$ cat src/rtl/event_encoder.sv
// event_encoder
//
// Converts one greyscale frame of p_s pixels into a time-ordered stream of
// one-hot events using intensity-to-latency coding. The brightest pixel fires
// first, and ties go to the lowest pixel index. Pixels below p_min_int never
// fire. Events are separated by p_gap idle cycles. o_eof pulses once no
// candidate pixel is left.
//
// Optional feature:
//   EVT_ENC_COUNT_EN  adds o_event_count, the number of events emitted in the
//                     current frame. It is cleared on frame acceptance.
//
// Ports:
//   i_clk          clock
//   i_rst_n        asynchronous reset, active low
//   i_frame        pixel k (1..p_s) at bits [k*p_pix-1 -: p_pix]
//   i_frame_valid  a frame is present on i_frame
//   o_frame_ready  a frame can be accepted (high only in IDLE)
//   o_event        one-hot event; bit k-1 is pixel k; high for one cycle
//   o_busy         a frame is being encoded
//   o_eof          one-cycle pulse when the frame is exhausted
//   o_event_count  events emitted in the current frame (EVT_ENC_COUNT_EN only)
//
// State | meaning
// ------+-----------------------------------------------------------
// IDLE  | waiting for a frame; ready high
// EMIT  | choose the brightest unfired candidate, fire it or end the frame
// GAP   | count p_gap idle cycles before the next EMIT
`timescale 1ns/1ps

module event_encoder #(
    parameter int p_s       = 25,
    parameter int p_pix     = 8,
    parameter int p_min_int = 'h10,
    parameter int p_gap     = 'h3f,
    parameter int p_gap_w   = 8
) (
    input  logic                 i_clk,
    input  logic                 i_rst_n,
    input  logic [p_s*p_pix-1:0] i_frame,
    input  logic                 i_frame_valid,
    output logic                 o_frame_ready,
    output logic [p_s-1:0]       o_event,
    output logic                 o_busy,
    output logic                 o_eof
`ifdef EVT_ENC_COUNT_EN
    ,
    output logic [4:0]           o_event_count
`endif
);

    typedef enum logic [1:0] {
        S_IDLE = 2'd0,
        S_EMIT = 2'd1,
        S_GAP  = 2'd2
    } state_t;

    localparam logic [p_pix-1:0]   min_int_c = p_pix'(p_min_int);
    localparam logic [p_gap_w-1:0] gap_c     = p_gap_w'(p_gap);

    state_t               state_q, state_d;
    logic [p_pix-1:0]     pix_q [p_s];
    logic [p_s-1:0]       mask_q, mask_d;
    logic [p_gap_w-1:0]   gap_q, gap_d;
    logic [p_s-1:0]       event_q, event_d;
    logic                 eof_q, eof_d;
    logic                 capture;

    logic                 win_found;
    logic [p_pix-1:0]     win_val;
    logic [p_s-1:0]       win_oh;

    // Strict '>' on the scan keeps the earliest index on equal intensities.
    always_comb begin
        win_found = 1'b0;
        win_val   = '0;
        win_oh    = '0;
        for (int k = 0; k < p_s; k++) begin
            if (!mask_q[k] && (pix_q[k] >= min_int_c) &&
                (!win_found || (pix_q[k] > win_val))) begin
                win_found = 1'b1;
                win_val   = pix_q[k];
                win_oh    = '0;
                win_oh[k] = 1'b1;
            end
        end
    end

    always_comb begin
        state_d = state_q;
        mask_d  = mask_q;
        gap_d   = gap_q;
        event_d = '0;
        eof_d   = 1'b0;
        capture = 1'b0;
        unique case (state_q)
            S_IDLE: begin
                if (i_frame_valid) begin
                    capture = 1'b1;
                    mask_d  = '0;
                    state_d = S_EMIT;
                end
            end
            S_EMIT: begin
                if (win_found) begin
                    event_d = win_oh;
                    mask_d  = mask_q | win_oh;
                    if (p_gap == 0) begin
                        state_d = S_EMIT;
                    end else begin
                        state_d = S_GAP;
                        gap_d   = gap_c;
                    end
                end else begin
                    eof_d   = 1'b1;
                    state_d = S_IDLE;
                end
            end
            S_GAP: begin
                gap_d = gap_q - p_gap_w'(1);
                if (gap_q == p_gap_w'(1)) begin
                    state_d = S_EMIT;
                end
            end
            default: begin
                state_d = S_IDLE;
            end
        endcase
    end

    always_ff @(posedge i_clk or negedge i_rst_n) begin
        if (!i_rst_n) begin
            state_q <= S_IDLE;
            mask_q  <= '0;
            gap_q   <= '0;
            event_q <= '0;
            eof_q   <= 1'b0;
            for (int k = 0; k < p_s; k++) begin
                pix_q[k] <= '0;
            end
        end else begin
            state_q <= state_d;
            mask_q  <= mask_d;
            gap_q   <= gap_d;
            event_q <= event_d;
            eof_q   <= eof_d;
            if (capture) begin
                for (int k = 0; k < p_s; k++) begin
                    pix_q[k] <= i_frame[k*p_pix +: p_pix];
                end
            end
        end
    end

    assign o_event       = event_q;
    assign o_eof         = eof_q;
    assign o_busy        = (state_q != S_IDLE);
    assign o_frame_ready = (state_q == S_IDLE);

`ifdef EVT_ENC_COUNT_EN
    logic [4:0] count_q;

    // Counts on the same edge that registers the event, so the count
    // matches o_event in the cycle the event is visible.
    always_ff @(posedge i_clk or negedge i_rst_n) begin
        if (!i_rst_n) begin
            count_q <= '0;
        end else if (capture) begin
            count_q <= '0;
        end else if (|event_d) begin
            count_q <= count_q + 5'd1;
        end
    end

    assign o_event_count = count_q;
`endif

endmodule
$ cat config.mk
export PLATFORM = asap7
export DESIGN_NAME = event_encoder
export DESIGN_NICKNAME = d
export VERILOG_FILES = /design/src/rtl/event_encoder.sv
export SDC_FILE = /design/constraint.sdc
export NUM_CORES = 1
export LEC_CHECK = 0
export BUFFER_PORTS_ARGS = -buffer_cell BUFx2_ASAP7_75t_R
export CORE_ASPECT_RATIO = 0.6
export CORE_UTILIZATION = 45
export CORNER = WC
export CTS_BUF_LIST = BUFx4_ASAP7_75t_R BUFx8_ASAP7_75t_R BUFx16f_ASAP7_75t_R
export CTS_CLUSTER_SIZE = 14
export DETAILED_ROUTE_END_ITERATION = 16
export PLACE_DENSITY_LB_ADDON = 0.15
export SETUP_SLACK_MARGIN = 5.0
export SLEW_MARGIN = 20
export SYNTH_ARGS = -nofsm -noshare
export SYNTH_HDL_FRONTEND = slang
export SYNTH_SLANG_ARGS = --single-unit
$ cat constraint.sdc
# times in ps, capacitances in fF
create_clock -name i_clk -period 6960 [get_ports i_clk]
set_clock_uncertainty 10 [all_clocks]
set_input_delay 1044 -clock i_clk [delete_from_list [all_inputs] [get_ports i_clk]]
set_output_delay 1044 -clock i_clk [all_outputs]
set_load 2 [all_outputs]
# == Word-level counts from Yosys, hierarchy flattened ==
# Index checks and enable logic that the tools add are counted.
# Widths: inputs -> output; s select.
# op_classes
n_addsub,1
n_reduce_logical,129
n_lt_le_gt_ge,49
bitwise,1
eq_ne,6
muxes,89
# ops
operator,count
$mux 25,28
$ge 8x5->1 const B,25
$mux 8,25
$gt 8x8->1,24
$pmux 25 s2,1
$logic_and 1x1->1,49
$logic_not 1->1,49
$mux 1,30
$or 25x25->25,1
$logic_or 1x1->1,24
$pmux 8 s2,1
$eq 8x1->1 const B,1
$sub 8x1->8 const B,1
$mux 2,3
$ne 2x2->1 const B,3
$pmux 2 s3,1
$reduce_bool 2->1,3
$reduce_and 2->1,2
$reduce_and 3->1,1
$eq 2x1->1 const B,1
$eq 2x2->1 const B,1
$logic_not 2->1,1
# word_totals
register_bits,261
input_bits,203
out_inout_bits,28

# == Logic depth before layout (Yosys ltp) ==
# depth
ltp_word,102
mapped_depth,149

# == Least setup slack after synthesis ==
# No wires, ideal clock.
# synth_path
path_kind,register to register
startpoint,register pix_q[199] in the netlist's numbering
endpoint,register mask_q[2]
t_required_ps,6916.7
synth_period_minus_slack_ps,6696.5
t_arrival_ps,6653.2
stages_incl_launch_ff,137
setup_time_ps,33.3
n_path_buf,23
path_slack_ps,263.5
path_cell_list,DFFASRHQNx1 > AND4x2 > OR3x2 > XNOR2x1 > AND5x1 > OR4x1 > BUFx6f > BUFx6f > AO21x2 > NAND3x1 > AND4x1 > AND4x1 > AOI211x1 > BUFx6f > OA211x2 > OR4x1 > OR4x1 > AO21x1 > (+101 left out) > OR4x1 > OA211x2 > OR5x1 > OA31x2 > OA211x2 > AO21x2 > AO22x1 > AO32x1 > AO211x2 > NAND2x2 > AND5x1 > AND5x1 > NAND2x1 > OR4x1 > BUFx6f > INVx2 > AO32x1 > BUFx2
# synth_between
elab_chain_len,102
elab_cells_between_ends,175
classes_between,25 x order compare; 1 x eq/ne; 74 x mux; 1 x bitwise; 74 x reduce/logical
# synth_rtl
item,line_no,text
"start, declared",62,logic [p_pix-1:0] pix_q [p_s];
"start signal, assigned by index",149,pix_q[k] <= i_frame[k*p_pix +: p_pix];
$ge 8x5->1,79,if (!mask_q[k] && (pix_q[k] >= min_int_c) &&
$logic_and 1x1->1,79,
$mux 8 / $mux 1 (equally long branches),79,
$gt 8x8->1 / $logic_not 1->1 (equally long branches),80,(!win_found || (pix_q[k] > win_val))) begin
$logic_or 1x1->1,80,
$logic_and 1x1->1,79,
$mux 8 / $mux 1 (equally long branches),79,
$gt 8x8->1 / $logic_not 1->1 (equally long branches),80,
(+86 left out),--,
$mux 8 / $mux 1 (equally long branches),79,
$gt 8x8->1 / $logic_not 1->1 (equally long branches),80,
$logic_or 1x1->1,80,
$logic_and 1x1->1,79,
$mux 25,79,
$or 25x25->25,107,mask_d = mask_q | win_oh;
$mux 25,105,if (win_found) begin
$pmux 25 s2,96,unique case (state_q)
"end signal, assigned",143,mask_q <= mask_d;
"end, declared",63,"logic [p_s-1:0] mask_q, mask_d;"
# Parallel ways exist; a longest one is shown, timed or not. The select of a mux whose other input is x is not followed.
# A chain may end at the register's enable or synchronous reset.

# == Worst setup path in the final report ==
# layout_path
startpoint,register pix_q[199] in the netlist's numbering
endpoint,"register event_q[10], in the netlist o_event[10]"
# layout_between
elab_chain_len,101
elab_cells_between_ends,172
classes_between,25 x order compare; 74 x mux; 73 x reduce/logical
# layout_rtl
item,line_no,text
$ge 8x5->1,79,
$logic_and 1x1->1,79,
$mux 8 / $mux 1 (equally long branches),79,
$gt 8x8->1 / $logic_not 1->1 (equally long branches),80,
$logic_or 1x1->1,80,
$logic_and 1x1->1,79,
$mux 8 / $mux 1 (equally long branches),79,
$gt 8x8->1 / $logic_not 1->1 (equally long branches),80,
(+86 left out),--,
$mux 8 / $mux 1 (equally long branches),79,
$gt 8x8->1 / $logic_not 1->1 (equally long branches),80,
$logic_or 1x1->1,80,
$logic_and 1x1->1,79,
$mux 25 / $mux 1 (equally long branches),79,
$mux 25 (*),105,
$mux 25 (*),96,
named net event_d[10],65,"logic [p_s-1:0] event_q, event_d;"
"end signal, assigned",145,event_q <= event_d;
"end, declared",65,
# Mark *: on every way through the listed nets, which the timed path passes. The rest lies on a longest branch.

==> flow_results.org <==
** Clock tree
- CTS placed an instance of BUFx8_ASAP7_75t_R at the clock tree root.
- Maximum clock path buffer count :: 3
- Number of clock buffers inserted by TritonCTS :: 22
- After clock tree synthesis, the clock-pin slew on the worst setup and hold paths is 19 ps.
- CTS built an H-tree with a depth of 1.
- Number of hold buffers added after cts :: 0
- The later pin in the worst-skew pair is clocked with a latency of 141 ps.
- TritonCTS built the clock tree.
- The tree built by TritonCTS fans out to 261 sinks.

** STA
- Setup violations remaining at the end of the flow were counted as 0.
- Slew of the pin with the lowest slew margin :: 251 ps
- Subtracting the final worst setup slack from the clock period gives 6870 ps.
- The number of failing hold endpoints at the final stage was 0.
- Setup_tns :: 0 ps
- The final critical path takes up 98.7% of the cycle.
- The count of final max-slew check failures is 0.
- Headroom to the max-slew limit :: 21.6%
- Timing would allow up to 146 MHz.

** GRT
- M2 Track Usage GR :: 35.1%
- Via count of the first global-routing pass :: 29300
- Global routing used 12.9% of the available tracks across all layers.
- First-pass GRT wire length :: 16500 um
- M3 track demand over resource :: 22.2%
- Most congested layer reported by global routing :: M2
- Pin count of the biggest net entering global routing :: 73
- Global routing consumed, on the M4 layer, 4.19% of the routing resources.
- Summed over all layers, the global routing overflow is 0.

** Finish
- Proportion of layout cells with a drive suffix above 1 :: 41.1%
- Number of filler instances in the final layout :: 4639
- The repair_antennas step left the layout with diodes totalling 0.
- The area growth from synthesis to layout is 15.4%.
- In the final design database the tool counted 4082 nets.

** Critical path
- Endpoint arrival time on the critical path :: 6957 ps
- By startpoint and endpoint, the worst setup path is classified as flip-flop to flip-flop.
- Crit path top cell by count :: OA211x2_ASAP7_75t_R
- STA classifies the critical path startpoint as a flip-flop.
- Largest stage delay on the critical path :: 107 ps
- Critical path capture point type :: flip-flop
- In this run the worst path has a maximum fanout of 8.
- The slowest stage of the critical path is the DFFASRHQNx1_ASAP7_75t_R cell.
- Required time worst endpoint :: 7047 ps

** Floorplanning
- The die covers 988 um^2.
- Initial core utilization :: 45.8%
- X dimension of the die :: 39.9 um
- The die is 24.8 um tall.
- In this run the core area contains 83 standard-cell rows.
- Area inside the core boundary :: 848 um^2
- Ports placed on the boundary :: 231

** Logic synthesis
- Mapped Cells :: 3190
- Among all flip-flop cells after synthesis, the most frequent one is DFFASRHQNx1_ASAP7_75t_R.
- Sequential elements use 25.5% of the synthesized area.
- The netlist uses 54 different library cells.
- Number of synthesized register bits :: 261
- Post-synthesis instance area :: 388 um^2
- Average footprint of a synthesized cell :: 0.122 um^2
- Ys Warns :: 1
- Async SR Flop Fraction :: 100%

** Route
- Pre-Repair DR Iteration Count :: 6
- Initial detailed-routing violation count :: 958
- DRC errors left :: 0
- WL/cell :: 2.83 um
- After detailed routing, the number of vias per cell comes to 8.67.
- The detail route stage leaves a number of antenna-violating nets equal to 0.
- Vias after detailed routing :: 35400
- Wires add up to 11600 um.

** Placed design
- Dpl hpwl :: 8710 um
- Count of port buffers added during placement :: 230
- Placer Congestion :: 0.656

** Worst hold path
- Worst min-delay path class :: flip-flop to flip-flop

** Run
- Max-cap violations in this run came to 0.

** Outcome
- The flow ran to the end, and the final reports show no timing, DRC or antenna violations.
-- cell usage in the layout, fill, tap and decap left out, types with 15 or more instances in the layout --
master                   instances
AOI21x1_ASAP7_75t_R             72
NOR2x1_ASAP7_75t_R             126
OA31x2_ASAP7_75t_R              18
AND3x1_ASAP7_75t_R             127
AO21x1_ASAP7_75t_R             435
AO32x1_ASAP7_75t_R              32
XNOR2x2_ASAP7_75t_R             44
OR5x1_ASAP7_75t_R               15
NAND2x1_ASAP7_75t_R            193
AO21x2_ASAP7_75t_R              19
MAJx2_ASAP7_75t_R               52
BUFx6f_ASAP7_75t_R              56
DFFASRHQNx1_ASAP7_75t_R        261
NAND3x1_ASAP7_75t_R             18
AND2x2_ASAP7_75t_R             340
BUFx16f_ASAP7_75t_R             20
AND4x1_ASAP7_75t_R              66
BUFx3_ASAP7_75t_R               67
OAI21x1_ASAP7_75t_R             59
AOI211x1_ASAP7_75t_R            34
INVx1_ASAP7_75t_R              277
OA21x2_ASAP7_75t_R             130
BUFx2_ASAP7_75t_R              440
TIEHIx1_ASAP7_75t_R            261
OR4x1_ASAP7_75t_R               74
AO221x1_ASAP7_75t_R             29
AO22x1_ASAP7_75t_R              37
OR2x2_ASAP7_75t_R              112
AOI22x1_ASAP7_75t_R             18
OA211x2_ASAP7_75t_R            139
AO211x2_ASAP7_75t_R             41
OAI22x1_ASAP7_75t_R             15
OR3x1_ASAP7_75t_R               94
-- stage by stage --
step | utilization, % | std cells | cell area (um^2) | worst slack (ps) | hold WS (ps)
floorplan | - | 3450 | 400 | 263 | 69.9
global placement | 49.1 | 3843 | 417 | -138 | 73.0
detailed placement | 49.1 | 3843 | 417 | -255 | 74.4
CTS | 50.6 | 3916 | 429 | 6.46 | 74.3
global route | 52.8 | 4088 | 448 | -34.1 | 76.7
finish | 52.8 | 4088 | 448 | 90.2 | 74.6
-- cells in the mapped netlist, types with 14 or more instances --
master	count	area [um^2]
INVx1_ASAP7_75t_R	277	12.1
AND3x1_ASAP7_75t_R	131	11.5
AO22x1_ASAP7_75t_R	40	5.25
OR2x2_ASAP7_75t_R	112	9.80
BUFx3_ASAP7_75t_R	34	2.97
AOI221x1_ASAP7_75t_R	14	2.86
AO32x1_ASAP7_75t_R	32	3.73
BUFx2_ASAP7_75t_R	97	7.07
OR4x1_ASAP7_75t_R	75	7.65
AND2x2_ASAP7_75t_R	344	30.1
NAND3x1_ASAP7_75t_R	19	3.05
AOI211x1_ASAP7_75t_R	34	5.95
OR3x1_ASAP7_75t_R	95	8.31
XNOR2x2_ASAP7_75t_R	44	7.06
OAI22x1_ASAP7_75t_R	15	2.19
AOI22x1_ASAP7_75t_R	18	2.62
OA211x2_ASAP7_75t_R	138	16.1
AO211x2_ASAP7_75t_R	37	8.63
MAJx2_ASAP7_75t_R	52	6.82
OR5x1_ASAP7_75t_R	15	1.75
AND4x1_ASAP7_75t_R	72	7.35
AOI21x1_ASAP7_75t_R	71	8.28
NAND2x1_ASAP7_75t_R	202	17.7
NOR2x1_ASAP7_75t_R	126	11.0
BUFx6f_ASAP7_75t_R	28	4.08
OA21x2_ASAP7_75t_R	126	12.9
OA31x2_ASAP7_75t_R	16	3.50
AO221x1_ASAP7_75t_R	31	4.52
AO21x1_ASAP7_75t_R	450	39.4
DFFASRHQNx1_ASAP7_75t_R	261	98.9
OAI21x1_ASAP7_75t_R	57	6.65
BUFx4f_ASAP7_75t_R	28	3.27
-- critical path: cells and delay by family (launching register included) --
kind	cells	cell delay [ps]
compound gates	68	3354
xor+xnor	2	101
fa+ha+maj	3	140
buf+inv	24	971
flops	1	107
simple gates	40	2099
-- final timing paths --
kind	start	endpoint	slack (ps)	depth (start not counted)
setup / recovery	pix_q[199]$_DFFE_PN0P_	o_event[10]$_DFF_PN0_	90	137
hold / removal	mask_q[12]$_DFFE_PN0P_	mask_q[12]$_DFFE_PN0P_	75	1
setup reg to reg	pix_q[199]$_DFFE_PN0P_	o_event[10]$_DFF_PN0_	90	137
hold reg to reg	mask_q[12]$_DFFE_PN0P_	mask_q[12]$_DFFE_PN0P_	75	1
max in group asynchronous	i_rst_n	pix_q[64]$_DFFE_PN0P_	5687	3
min in group asynchronous	i_rst_n	pix_q[161]$_DFFE_PN0P_	894	1
-- area by class of cell --
type	count	area, um^2	share of cell area [%]
Inverter	279	12.2	2.73
Tie cell	261	11.4	2.55
Multi-Input combinational cell	2477	264	59.0
Sequential cell	261	98.9	22.1
Clock buffer	23	6.79	1.52
Tap cell	208	6.07	1.35
Timing Repair Buffer	577	48.0	10.7
Clock inverter	2	0.437	0.0976
-- layer usage --
layer / part of all wire, % / wire length (um)
M7: 0 / 0
M6: 0 / 0
M5: 2.6 / 299
M4: 15 / 1680
M3: 42 / 4840
M2: 41 / 4760
-- sequential cells by signal (all words and copies together) (netlist names) --
signal and cells:
gap_q 8, mask_q 25, o_eof 1, o_event 25, pix_q 200, state_q 2
-- repair_timing --
item,in CTS,in global routing
gates cloned,5,26
pin swaps,24,121
setup buffers,43,145
endpoints found under the setup margin,50,50
gates resized for setup,16,109
-- cell families after synthesis --
family | synth area share [%]
compound gates | 33.1
xor+xnor | 2.50
fa+ha+maj | 1.76
buf+inv | 7.79
flops | 25.5
other cells | 0.0113
simple gates | 29.3
Power is not shown: default switching activity piles up to over one toggle a cycle in this logic, so the estimate is an artifact.
